## config.mk

```make
export PLATFORM = ihp-sg13g2
export DESIGN_NAME = seq_divider
export DESIGN_NICKNAME = d
export VERILOG_FILES = /design/src/rtl/seq_divider.sv
export SDC_FILE = /design/constraint.sdc
export NUM_CORES = 1
export LEC_CHECK = 0
export ABC_AREA = 0
export BUFFER_PORTS_ARGS = -buffer_cell sg13g2_buf_2
export CAP_MARGIN = 25
export CORE_MARGIN = 18
export CORE_UTILIZATION = 45
export CTS_CLUSTER_SIZE = 6
export DETAILED_ROUTE_END_ITERATION = 6
export GPL_ROUTABILITY_DRIVEN = 1
export HOLD_SLACK_MARGIN = 0.02
export PLACE_DENSITY = 0.65
export SLEW_MARGIN = 20
export SYNTH_ARGS = -nofsm -noshare
export SYNTH_HDL_FRONTEND = slang
export SYNTH_SLANG_ARGS = --single-unit
```

## constraint.sdc

```tcl
create_clock -name clk -period 2.4 [get_ports clk]
set_input_delay 0.12 -clock clk [delete_from_list [all_inputs] [get_ports clk]]
set_output_delay 0.12 -clock clk [all_outputs]
set_load 0.005 [all_outputs]
```

## src/rtl/seq_divider.sv

```systemverilog
// Multi-cycle restoring shift-subtract divider (quotient -> LO, remainder -> HI).
// Signed operation is built only when SEQ_DIV_SIGNED_EN is defined; otherwise signed_mode is ignored.
//
// state  | meaning
// S_IDLE | waiting for start; operands latched on acceptance
// S_PREP | sign capture, absolute values, counter load
// S_ITER | one restoring step per cycle, WIDTH cycles
// S_FIXUP| apply signs and register results
// S_DONE | one-cycle done pulse
module seq_divider #(
   parameter int WIDTH = 32
) (
   input  logic             clk,
   input  logic             clr,
   input  logic             start,
   input  logic             signed_mode,
   input  logic [WIDTH-1:0] dividend,
   input  logic [WIDTH-1:0] divisor,
   output logic             busy,
   output logic             done,
   output logic [WIDTH-1:0] quotient,
   output logic [WIDTH-1:0] remainder,
   output logic             div_by_zero
);

   localparam int CW = $clog2(WIDTH + 1);

   typedef enum logic [2:0] {S_IDLE, S_PREP, S_ITER, S_FIXUP, S_DONE} state_t;

   state_t           state_q, state_d;
   logic [CW-1:0]    cnt_q, cnt_d;
   logic [WIDTH-1:0] rem_q, rem_d;
   logic [WIDTH-1:0] quo_q, quo_d;
   logic [WIDTH-1:0] dvs_q, dvs_d;
   logic [WIDTH-1:0] orig_q, orig_d;
   logic             negq_q, negq_d;
   logic             negr_q, negr_d;
   logic             busy_q, busy_d;
   logic             done_q, done_d;
   logic [WIDTH-1:0] quotient_q, quotient_d;
   logic [WIDTH-1:0] remainder_q, remainder_d;
   logic             dbz_q, dbz_d;
   logic             sign_a, sign_b;
   logic [WIDTH:0]   shifted, diff;

`ifdef SEQ_DIV_SIGNED_EN
   logic mode_q, mode_d;
`else
   logic unused_signed_mode;
   assign unused_signed_mode = signed_mode;
`endif

   always_comb begin
      state_d     = state_q;
      cnt_d       = cnt_q;
      rem_d       = rem_q;
      quo_d       = quo_q;
      dvs_d       = dvs_q;
      orig_d      = orig_q;
      negq_d      = negq_q;
      negr_d      = negr_q;
      busy_d      = busy_q;
      done_d      = 1'b0;
      quotient_d  = quotient_q;
      remainder_d = remainder_q;
      dbz_d       = dbz_q;
`ifdef SEQ_DIV_SIGNED_EN
      mode_d      = mode_q;
      sign_a      = mode_q & quo_q[WIDTH-1];
      sign_b      = mode_q & dvs_q[WIDTH-1];
`else
      sign_a      = 1'b0;
      sign_b      = 1'b0;
`endif
      shifted     = {rem_q, quo_q[WIDTH-1]};
      diff        = shifted - {1'b0, dvs_q};

      case (state_q)
         S_IDLE: begin
            if (start) begin
               quo_d   = dividend;
               orig_d  = dividend;
               dvs_d   = divisor;
`ifdef SEQ_DIV_SIGNED_EN
               mode_d  = signed_mode;
`endif
               busy_d  = 1'b1;
               state_d = S_PREP;
            end
         end
         S_PREP: begin
            negq_d = sign_a ^ sign_b;
            negr_d = sign_a;
            if (sign_a) quo_d = -quo_q;
            if (sign_b) dvs_d = -dvs_q;
            rem_d  = '0;
            // A zero divisor idles one extra FIXUP cycle so its latency is three edges.
            if (dvs_q == '0) begin
               cnt_d   = CW'(1);
               state_d = S_FIXUP;
            end else begin
               cnt_d   = CW'(WIDTH);
               state_d = S_ITER;
            end
         end
         S_ITER: begin
            // Partial remainder stays below the divisor, so diff never overflows WIDTH+1 bits.
            if (!diff[WIDTH]) begin
               rem_d = diff[WIDTH-1:0];
               quo_d = {quo_q[WIDTH-2:0], 1'b1};
            end else begin
               rem_d = shifted[WIDTH-1:0];
               quo_d = {quo_q[WIDTH-2:0], 1'b0};
            end
            cnt_d = cnt_q - CW'(1);
            if (cnt_q == CW'(1)) state_d = S_FIXUP;
         end
         S_FIXUP: begin
            if (cnt_q != '0) begin
               cnt_d = cnt_q - CW'(1);
            end else begin
               if (dvs_q == '0) begin
                  quotient_d  = '1;
                  remainder_d = orig_q;
                  dbz_d       = 1'b1;
               end else begin
                  quotient_d  = negq_q ? -quo_q : quo_q;
                  remainder_d = negr_q ? -rem_q : rem_q;
                  dbz_d       = 1'b0;
               end
               done_d  = 1'b1;
               state_d = S_DONE;
            end
         end
         S_DONE: begin
            busy_d  = 1'b0;
            state_d = S_IDLE;
         end
         default: begin
            busy_d  = 1'b0;
            state_d = S_IDLE;
         end
      endcase
   end

   always_ff @(posedge clk) begin
      if (clr) begin
         state_q     <= S_IDLE;
         cnt_q       <= '0;
         rem_q       <= '0;
         quo_q       <= '0;
         dvs_q       <= '0;
         orig_q      <= '0;
         negq_q      <= 1'b0;
         negr_q      <= 1'b0;
         busy_q      <= 1'b0;
         done_q      <= 1'b0;
         quotient_q  <= '0;
         remainder_q <= '0;
         dbz_q       <= 1'b0;
`ifdef SEQ_DIV_SIGNED_EN
         mode_q      <= 1'b0;
`endif
      end else begin
         state_q     <= state_d;
         cnt_q       <= cnt_d;
         rem_q       <= rem_d;
         quo_q       <= quo_d;
         dvs_q       <= dvs_d;
         orig_q      <= orig_d;
         negq_q      <= negq_d;
         negr_q      <= negr_d;
         busy_q      <= busy_d;
         done_q      <= done_d;
         quotient_q  <= quotient_d;
         remainder_q <= remainder_d;
         dbz_q       <= dbz_d;
`ifdef SEQ_DIV_SIGNED_EN
         mode_q      <= mode_d;
`endif
      end
   end

   assign busy        = busy_q;
   assign done        = done_q;
   assign quotient    = quotient_q;
   assign remainder   = remainder_q;
   assign div_by_zero = dbz_q;

endmodule

```

* Word-level counts from Yosys, hierarchy flattened
Index checks and enable logic that the tools add are counted. W data, S select, Z words.
Cells by class: $add $sub $neg 2, eq/ne operators 8, multiplexer cells 19, bitwise logic cells 3, reduce and logical (&&, ||, !) cells 14
Operator list (count):
- $mux W32 | 4
- $pmux W32 S2 | 2
- $sub A33 B32 Y33 | 1
- $logic_not A32 Y1 | 1
- $pmux W6 S3 | 1
- $mux W6 | 2
- $pmux W3 S4 | 1
- $reduce_and A2 Y1 | 5
- $mux W3 | 3
- $ne A2 B2 Y1 const B | 4
- $eq A3 B2 Y1 const B | 2
- $eq A6 B1 Y1 const B | 1
- $reduce_bool A6 Y1 | 1
- $sub A6 B1 Y6 const B | 1
- $mux W1 | 5
- $reduce_bool A2 Y1 | 2
- $eq A3 B1 Y1 const B | 1
- $logic_not A3 Y1 | 1
- $not A1 Y1 | 3
- $reduce_and A3 Y1 | 1
- $reduce_bool A3 Y1 | 1
- $reduce_or A3 Y1 | 1
- $pmux W1 S2 | 1
- $reduce_or A2 Y1 | 1
Storage, ports and cells: bits in registers 204, input port bits 68, output and inout bits 67, word-level logic and storage cells 57

* Longest topological paths before layout
Gate-level depths: netlist of the first run.
depth after elaboration 4, depth in mapped cells 16, depth with buffers taken out 12

* Worst setup path before layout of the first run
OpenSTA, ideal clock, no wires.
path kind register to register, from register dvs_q[1], to register rem_q[26], setup time 121 ps, data arrival time 1830 ps, required time 2279 ps, slack 449 ps, cell stages (with the launch flop) 15, buffers on the path 2, clock period less this slack 1951 ps, cells stage by stage dfrbpq_1 nand2b_2 a221oi_1 o21ai_1 a21oi_2 o21ai_1 buf_4 a221oi_1 nor3_2 a221oi_1 buf_2 a21o_1 nand4_1 mux2_1 nand2b_1
Between the ends: cells in the longest elaborated chain, start to end 3
RTL lines:
- start, declared | RTL line 34 | logic [WIDTH-1:0] dvs_q, dvs_d;
- start signal, assigned | RTL line 169 | dvs_q <= dvs_d;
- $sub A33 B32 Y33 | RTL line 76 | diff = shifted - {1'b0, dvs_q};
- $mux W32 | RTL line 108 | if (!diff[WIDTH]) begin
- $pmux W32 S2 | RTL line 78 | case (state_q)
- end signal, assigned | RTL line 167 | rem_q <= rem_d;
- end, declared | RTL line 32 | logic [WIDTH-1:0] rem_q, rem_d;
Every way passes these cells. A chain may end at the register's enable or synchronous reset.

* Final worst setup path of the first run
from register dvs_q[0], to register rem_q[18]
The elaborated chain is that of the path after synthesis.

==> results.py, run 1 <==
metrics = {
    "yosys": {
        "ys.warnings.count": 1,
        "yosysSeqAreaShare": 0.481,
        "yosysTopAreaCell": "dfrbpq_1",
        "syn_area_um2": 20800,
        "synthTopCellsByArea": "dfrbpq_1 (48%), nor2_1 (9.0%), nand2_1 (6.9%)",
        "synth_top_area_share": 0.481,
        "avgSynthCellArea_um2": 15.1,
        "ys_seq_elements": 204,
        "syn_inst": 1374,
        "yosysUniqueCellTypes": 36,
    },
    "timing": {
        "hold-worst-slack_ns": 0.0371,
        "post-route-min-period_ns": 2.25,
        "fmax_mhz": 445,
        "period_share": 0.936,
        "worst_pin_slew_ns": 0.404,
        "fin_ws_ns": 0.154,
        "drv_fanout": 0,
        "tns_ns": 0,
        "slew_headroom": 0.839,
        "slew_viol_final": 0,
        "hold_viol": 0,
        "finalSetupViolCount": 0,
        "final.setup_skew_ns": 0.00608,
    },
    "floorplanning": {
        "core-area_um2": 45400,
        "row_count": 56,
        "start_util": 0.457,
        "dieArea_um2": 62900,
        "tap_cells": 0,
        "dieWidth_um": 251,
        "ios": 135,
        "die_height_um": 251,
    },
    "global_routing": {
        "grt_max_degree": 9,
        "gr-total-overflow": 0,
        "grt_antenna_before_repair": 0,
        "grt_pass1_wl_um": 68700,
        "grt_pass1_vias": 10300,
        "grt_use_total": 0.0923,
    },
    "finish": {
        "synthToLayoutAreaGrowth_pct": 27.0,
        "diodes": 0,
        "fin_area_um2": 26400,
        "final_nets": 1893,
        "final_cells": 1829,
        "final_cell_mix": "nor2_1 (258), dfrbpq_1 (204), tiehi (204), nand2_1 (197), buf_2 (140)",
        "drive_gt1_frac": 0.112,
        "layout_commonest_cell": "nor2_1",
        "post-route-util": 0.581,
    },
    "flow_run": {
        "maxCapViolations": 0,
    },
    "placement": {
        "finalWeightedCongestion": 0.495,
        "dp_slack_ns": 0.119,
        "port_buffers": 133,
        "dpl_cell_area_um2": 23400,
        "placed_cells": 1718,
        "dp_hpwl_um": 34600,
    },
    "routing": {
        "routed_wl_um": 44300,
        "drc": 0,
        "drtIter0Drc": 441,
        "drt-vias-per-instance": 5.54,
        "antenna_left": 0,
        "dr.pass1.iters": 4,
        "num_vias": 10100,
        "avgRoutedWirePerCell_um": 24.2,
    },
    "clocking": {
        "clock_sinks": 204,
        "h-tree-depth": 3,
        "clk_path_buf_depth": 3,
        "clock_latency_ns": 0.31,
        "cts_tree": "done",
        "clkTransAtPathRegs_ns": 0.02,
        "cts_buffers": 43,
        "cts_root_buffer": "buf_8",
    },
    "setup_path": {
        "path_max_fanout": 8,
        "critPathMaxStageDelay_ns": 0.26,
        "arrival_ns": 2.41,
        "cp_num_buf_inv": 2,
        "crit_chain": "nor2b_2, a221oi_1, o21ai_1, a21oi_2, o21ai_1, a21o_1, and3_1, nor4_2, nor3_2, buf_4, buf_8, nor2_1, xnor2_1, o21ai_1",
        "cp_common_cell": "o21ai_1",
        "crit_type": "register to register",
        "crit_path_start_kind": "register",
        "crit_path_top_delay_cell": "o21ai_1",
        "crit_family": "compound AO/OA/AOI/OAI gates",
        "endpoint_kind": "register",
        "crit_required_ns": 2.56,
    },
    "min_path": {
        "hold_class": "input port to register",
    },
    "status": {
        "status": "finished clean",
    },
    "power_and_ir_drop": {
        "powerDensity_nw_per_um2": 374,
        "vdd_drop_max_v": 0.00548,
        "p_leak_nw": 1340,
        "finalPower_mw": 9.85,
    },
}
## routing by layer
metal	part of all wire	wire length (µm)	GRT usage	vias up
Metal2	0.55	24500	0.234	4537
Metal3	0.42	18800	0.144	168
Metal4	0.024	1050	0	0
Metal1	-	-	-	5422
Metal5	0	0	0	-
## worst paths after layout
check / start / endpoint / slack (ns) / cells after the start
max: dvs_q[0]$_SDFFE_PP0P_ / rem_q[18]$_SDFFE_PP0P_ / 0.15 / 14
min: dividend[17] / orig_q[17]$_SDFFE_PP0P_ / 0.04 / 3
max reg2reg: dvs_q[0]$_SDFFE_PP0P_ / rem_q[18]$_SDFFE_PP0P_ / 0.15 / 14
min reg2reg: busy$_SDFFE_PP0P_ / busy$_SDFFE_PP0P_ / 0.30 / 2
## what timing repair did
action                                  CTS  global route
hold buffers                             57             0
endpoints found under the setup margin    0            19
setup buffers                             0             5
endpoints found under the hold margin    58             0
gates resized for setup                   0             3
## cells in the mapped netlist (all sizes together)
cell type    n
tiehi        1
a221oi      11
or2          5
nor3       114
nand4        9
a21oi       97
nor2b       36
nand2b      37
inv         26
dfrbpq     204
nand3       12
nor2       258
mux2        59
a21o        12
a22oi        7
and4         2
xnor2       43
nand3b       2
nand2      197
xor2        13
or4          4
buf        119
or3          1
and3         2
and2        10
nor4        14
o21ai       79
## worst reg2reg max path, delay by kind of cell (launching register included)
kind | cells | stage delay, ns
XOR/XNOR | 1 | 0.09
AND/OR/NAND/NOR | 5 | 0.55
AO/OA/AOI/OAI | 6 | 1.00
buffers and inverters | 2 | 0.25
flip-flops | 1 | 0.21
## registers in the layout, summed over array words and instances (netlist names)
register / flops
state_q: 3
rem_q: 32
busy: 1
orig_q: 32
dvs_q: 32
div_by_zero: 1
quo_q: 32
cnt_q: 6
remainder: 32
done: 1
quotient: 32
## cell type report
class	count	area (µm²)
Timing Repair Buffer	322	3160
Inverter	26	143
Sequential cell	204	9990
Multi-Input combinational cell	1024	9570
Fill cell	2466	19000
Tie cell	204	1480
Clock buffer	49	2030
## where the power goes
part | switching (mW) | internal, mW
sequential | 0.114 | 4.85
clock | 1.18 | 2.68
combinational | 0.566 | 0.460
## logic make-up (layout without fill, tap and decap cells)
kind of cell / count (synthesis) / in the layout / synth area share
compound gates: 206 / 206 / 0.0961
flops: 204 / 204 / 0.481
other cells: 1 / 204 / 0.000349
mux: 59 / 59 / 0.0515
simple gates: 703 / 703 / 0.274
buf+inv: 145 / 397 / 0.0577
xor+xnor: 56 / 56 / 0.0391
Note: power is estimated with default switching activity, not from simulation.
==> run 2, diff against run 1 <==
--- a/config.mk
+++ b/config.mk
@@ -8,6 +8,7 @@
 export ABC_AREA = 0
 export BUFFER_PORTS_ARGS = -buffer_cell sg13g2_buf_2
 export CAP_MARGIN = 25
+export CORE_ASPECT_RATIO = 0.5
 export CORE_MARGIN = 18
 export CORE_UTILIZATION = 45
 export CTS_CLUSTER_SIZE = 6
@@ -15,7 +16,6 @@
 export GPL_ROUTABILITY_DRIVEN = 1
 export HOLD_SLACK_MARGIN = 0.02
 export PLACE_DENSITY = 0.65
-export SLEW_MARGIN = 20
 export SYNTH_ARGS = -nofsm -noshare
 export SYNTH_HDL_FRONTEND = slang
 export SYNTH_SLANG_ARGS = --single-unit
==> results.py, run 2 (synthesis gave the netlist of run 1 again) <==
metrics = {
    "timing": {
        "tns_ns": 0,
        "post-route-min-period_ns": 2.26,
        "slew_viol_final": 0,
        "worst_pin_slew_ns": 0.524,
        "finalSetupViolCount": 0,
        "fmax_mhz": 442,
        "slew_headroom": 0.791,
        "hold_viol": 0,
        "fin_ws_ns": 0.138,
        "final.setup_skew_ns": 0.00718,
        "period_share": 0.942,
        "drv_fanout": 0,
    },
    "global_routing": {
        "grt_max_degree": 9,
        "grt_antenna_before_repair": 0,
        "grt_pass1_vias": 10400,
        "gr-total-overflow": 0,
        "grt_pass1_wl_um": 70100,
        "grt_use_total": 0.0905,
    },
    "finish": {
        "final_nets": 1869,
        "synthToLayoutAreaGrowth_pct": 25.9,
        "layout_commonest_cell": "nor2_1",
        "final_cells": 1805,
        "final_cell_mix": "nor2_1 (258), tiehi (204), dfrbpq_1 (203), nand2_1 (197), buf_2 (144)",
        "drive_gt1_frac": 0.114,
        "nFillCells": 2438,
        "diodes": 0,
    },
    "routing": {
        "routed_wl_um": 45100,
        "wl_metal3_um": 21700,
        "avgRoutedWirePerCell_um": 25.0,
        "drt-metal2-wl_um": 22800,
        "antenna_left": 0,
        "drtIter0Drc": 457,
        "drc": 0,
        "drt-vias-per-instance": 5.56,
        "metal4_length_um": 615,
        "dr.pass1.iters": 4,
        "num_vias": 10000,
    },
    "floorplanning": {
        "dieArea_um2": 63900,
        "row_count": 39,
        "core-area_um2": 44700,
        "ios": 135,
        "dieWidth_um": 340,
        "start_util": 0.464,
        "tap_cells": 0,
        "die_height_um": 188,
    },
    "setup_path": {
        "crit_required_ns": 2.53,
        "path_max_fanout": 8,
        "crit_path_start_kind": "register",
        "crit_type": "register to register",
        "arrival_ns": 2.39,
        "endpoint_kind": "register",
    },
    "placement": {
        "finalWeightedCongestion": 0.500,
        "port_buffers": 133,
        "dp_hpwl_um": 35200,
        "dp_slack_ns": 0.128,
        "placed_cells": 1719,
    },
    "clocking": {
        "cts_tree": "done",
        "h-tree-depth": 3,
        "clk_path_buf_depth": 3,
        "cts_root_buffer": "buf_16",
        "clock_latency_ns": 0.26,
        "clock_sinks": 204,
        "cts_buffers": 43,
        "clkTransAtPathRegs_ns": 0.02,
    },
    "power_and_ir_drop": {
        "vdd_drop_max_v": 0.00807,
        "finalPower_mw": 10.2,
        "powerDensity_nw_per_um2": 389,
        "p_leak_nw": 1310,
    },
    "status": {
        "status": "finished clean",
    },
    "min_path": {
        "hold_class": "input port to register",
    },
    "flow_run": {
        "maxCapViolations": 0,
    },
}
## run 2: critical path, stage by stage (launching register included)
cell and delay (ns):
dfrbpq_1 0.22, nor2b_2 0.17, a221oi_1 0.09, buf_2 0.11, o21ai_1 0.17, a21oi_2 0.11
o21ai_1 0.17, a21o_1 0.17, and3_1 0.16, nor4_2 0.06, nor3_2 0.16, buf_8 0.13
buf_1 0.13, nor2_1 0.07, xnor2_1 0.11, o21ai_1 0.08
## run 2: final timing paths
kind,slack [ns],depth (start not counted),start,end
max reg2reg,0.14,15,dvs_q[0]$_SDFFE_PP0P_,rem_q[12]$_SDFFE_PP0P_
max,0.14,15,dvs_q[0]$_SDFFE_PP0P_,rem_q[12]$_SDFFE_PP0P_
min reg2reg,0.30,2,div_by_zero$_SDFFE_PP0P_,div_by_zero$_SDFFE_PP0P_
min,0.05,3,dividend[30],orig_q[30]$_SDFFE_PP0P_
## run 2: repair_timing
action                                 4_1_cts  5_1_grt
hold buffers                                32        0
endpoints found under the hold margin       32        0
resized for setup                            0        4
setup endpoints to repair                    0       21
setup buffers                                0        5
## run 2: area by class of cell
type | count | area (µm²) | share of cell area
clock buffer | 49 | 2220 | 0.0850
sequential | 204 | 10000 | 0.382
multi-input combinational | 1024 | 9580 | 0.366
tie | 204 | 1480 | 0.0566
inverter | 26 | 143 | 0.00548
timing repair buffer | 298 | 2730 | 0.104
## run 2: per-stage QoR
| step | util | cell area (µm²) | hold WS [ns] |
|---|---|---|---|
| global route | 0.585 | 26200 | 0.0275 |
| finish | 0.585 | 26200 | 0.0540 |
| CTS | 0.584 | 26100 | 0.0214 |
| global placement | 0.522 | 23400 | 0.289 |
| floorplan | - | 22200 | 0.226 |
| detailed placement | 0.522 | 23400 | 0.294 |
## run 2: routing by layer
| layer | global-route usage | part of all wire | vias up |
|---|---|---|---|
| Metal1 | - | - | 5366 |
| Metal2 | 0.206 | 0.50 | 4512 |
| Metal3 | 0.161 | 0.48 | 147 |
| Metal4 | 0 | 0.014 | 2 |
| Metal5 | 0 | 0.00031 | - |
## run 2: power by group
part / internal (mW) / switching [mW]
logic: 0.435 / 0.572
clock network: 2.96 / 1.23
registers: 4.85 / 0.112
total: 8.25 / 1.91
==> run 3, diff against run 2 <==
--- a/config.mk
+++ b/config.mk
@@ -15,7 +15,7 @@
 export DETAILED_ROUTE_END_ITERATION = 6
 export GPL_ROUTABILITY_DRIVEN = 1
 export HOLD_SLACK_MARGIN = 0.02
-export PLACE_DENSITY = 0.65
+export PLACE_DENSITY = 0.69
 export SYNTH_ARGS = -nofsm -noshare
 export SYNTH_HDL_FRONTEND = slang
 export SYNTH_SLANG_ARGS = --single-unit
==> results.py, run 3 (synthesis gave the netlist of run 1 again) <==
metrics = {
    "placement": {
        "dpl_cell_area_um2": 23300,
        "placed_cells": 1711,
        "dp_hpwl_um": 35600,
        "dp_slack_ns": 0.0972,
        "port_buffers": 133,
        "finalWeightedCongestion": 0.496,
    },
    "routing": {
        "drc": 0,
        "drt-vias-per-instance": 5.66,
        "drtIter0Drc": 608,
        "dr.pass1.iters": 5,
        "wl_metal3_um": 21200,
        "avgRoutedWirePerCell_um": 25.2,
        "antenna_left": 0,
        "routed_wl_um": 45300,
        "metal4_length_um": 1160,
        "num_vias": 10200,
        "drt-metal2-wl_um": 23000,
    },
    "global_routing": {
        "gr-total-overflow": 0,
        "grt_use_total": 0.0918,
        "grt_antenna_before_repair": 0,
        "grt_pass1_wl_um": 70900,
        "grt_max_degree": 9,
        "grt_pass1_vias": 10600,
    },
    "timing": {
        "finalSetupViolCount": 0,
        "period_share": 0.918,
        "post-route-min-period_ns": 2.20,
        "hold-worst-slack_ns": 0.0464,
        "rsz0062_at_grt": "false",
        "tns_ns": 0,
        "hold_viol": 0,
        "drv_fanout": 0,
        "fin_ws_ns": 0.198,
        "slew_headroom": 0.813,
        "worst_pin_slew_ns": 0.470,
        "slew_viol_final": 0,
        "fmax_mhz": 454,
        "final.setup_skew_ns": 0.00691,
    },
    "setup_path": {
        "critPathMaxStageDelay_ns": 0.27,
        "endpoint_kind": "register",
        "arrival_ns": 2.33,
        "crit_path_top_delay_cell": "dfrbpq_1",
        "crit_required_ns": 2.53,
        "crit_path_start_kind": "register",
        "crit_type": "register to register",
        "crit_chain": "nor2b_2, nor4_1, and3_1, and2_1, o21ai_1, a21o_1, and3_1, nor4_2, nor3_2, buf_2, buf_2, nor3_1, xnor2_1, o21ai_1",
        "path_max_fanout": 7,
    },
    "power_and_ir_drop": {
        "vdd_drop_max_v": 0.00688,
        "powerDensity_nw_per_um2": 389,
        "p_leak_nw": 1320,
    },
    "finish": {
        "final_nets": 1863,
        "nFillCells": 2372,
        "drive_gt1_frac": 0.114,
        "synthToLayoutAreaGrowth_pct": 25.7,
        "diodes": 0,
        "layout_commonest_cell": "nor2_1",
        "fin_area_um2": 26100,
        "final_cells": 1799,
        "final_cell_mix": "nor2_1 (258), dfrbpq_1 (204), tiehi (204), nand2_1 (197), buf_2 (145)",
    },
    "min_path": {
        "hold_class": "input port to register",
    },
    "clocking": {
        "clock_sinks": 204,
        "cts_buffers": 43,
        "clock_latency_ns": 0.26,
        "cts_root_buffer": "buf_16",
        "clkTransAtPathRegs_ns": 0.02,
        "cts_tree": "done",
        "clk_path_buf_depth": 3,
        "h-tree-depth": 3,
    },
    "floorplanning": {
        "die_height_um": 188,
        "row_count": 39,
        "tap_cells": 0,
        "start_util": 0.464,
        "dieArea_um2": 63900,
        "ios": 135,
        "core-area_um2": 44700,
        "dieWidth_um": 340,
    },
    "flow_run": {
        "maxCapViolations": 0,
    },
    "status": {
        "status": "finished clean",
    },
}
-- run 3: changes by cell type in the layout (fill, tap and decap cells not counted), sizes merged --
cell	delta
buf	-7
dlygate4sd3	+1
-- run 3: what timing repair did --
| action | CTS | global route |
|---|---|---|
| hold buffers | 33 | 0 |
| setup buffers | 0 | 6 |
| setup endpoints to repair | 0 | 24 |
| endpoints found under the hold margin | 33 | 0 |
| resized for setup | 0 | 4 |
-- run 3: worst max-delay path, delay by kind of cell, from the launching register on --
family / cells / cell delay, ns
buffers and inverters: 2 / 0.25
AO/OA/AOI/OAI: 3 / 0.33
XOR/XNOR: 1 / 0.13
AND/OR/NAND/NOR: 8 / 1.10
flip-flops: 1 / 0.27
-- run 3: stage by stage --
step	utilization	power [mW]
finish	0.584	10.2
global route	0.584	10.5
CTS	0.582	10.2
detailed placement	0.521	5.94
global placement	0.521	5.91
floorplan	-	5.67
-- run 3: cell type report --
cell class,instances,area [µm²],share of cell area
Multi-Input combinational cell,1024,9580,0.367
Tie cell,204,1480,0.0567
Sequential cell,204,9990,0.383
Clock buffer,49,2220,0.0851
Timing Repair Buffer,292,2680,0.103
Inverter,26,143,0.00549
-- run 3: where the power goes --
| part | internal (mW) | switching (mW) |
|---|---|---|
| clock network | 2.96 | 1.22 |
| logic | 0.432 | 0.574 |
| registers | 4.85 | 0.116 |
| total | 8.25 | 1.91 |
-- run 3: worst paths after layout --
kind	from	endpoint	slack (ns)	depth (start not counted)
max	rem_q[10]$_SDFFE_PP0P_	rem_q[21]$_SDFFE_PP0P_	0.20	14
min	divisor[15]	dvs_q[15]$_SDFFE_PP0P_	0.05	3
max reg2reg	rem_q[10]$_SDFFE_PP0P_	rem_q[21]$_SDFFE_PP0P_	0.20	14
min reg2reg	orig_q[3]$_SDFFE_PP0P_	orig_q[3]$_SDFFE_PP0P_	0.30	2
-- run 3: per-layer routing --
| metal | GRT usage | part of all wire | vias up |
|---|---|---|---|
| Metal1 | - | - | 5350 |
| Metal2 | 0.215 | 0.51 | 4635 |
| Metal3 | 0.157 | 0.47 | 203 |
| Metal4 | 0.000266 | 0.026 | 2 |
| Metal5 | 0 | 0.00011 | - |
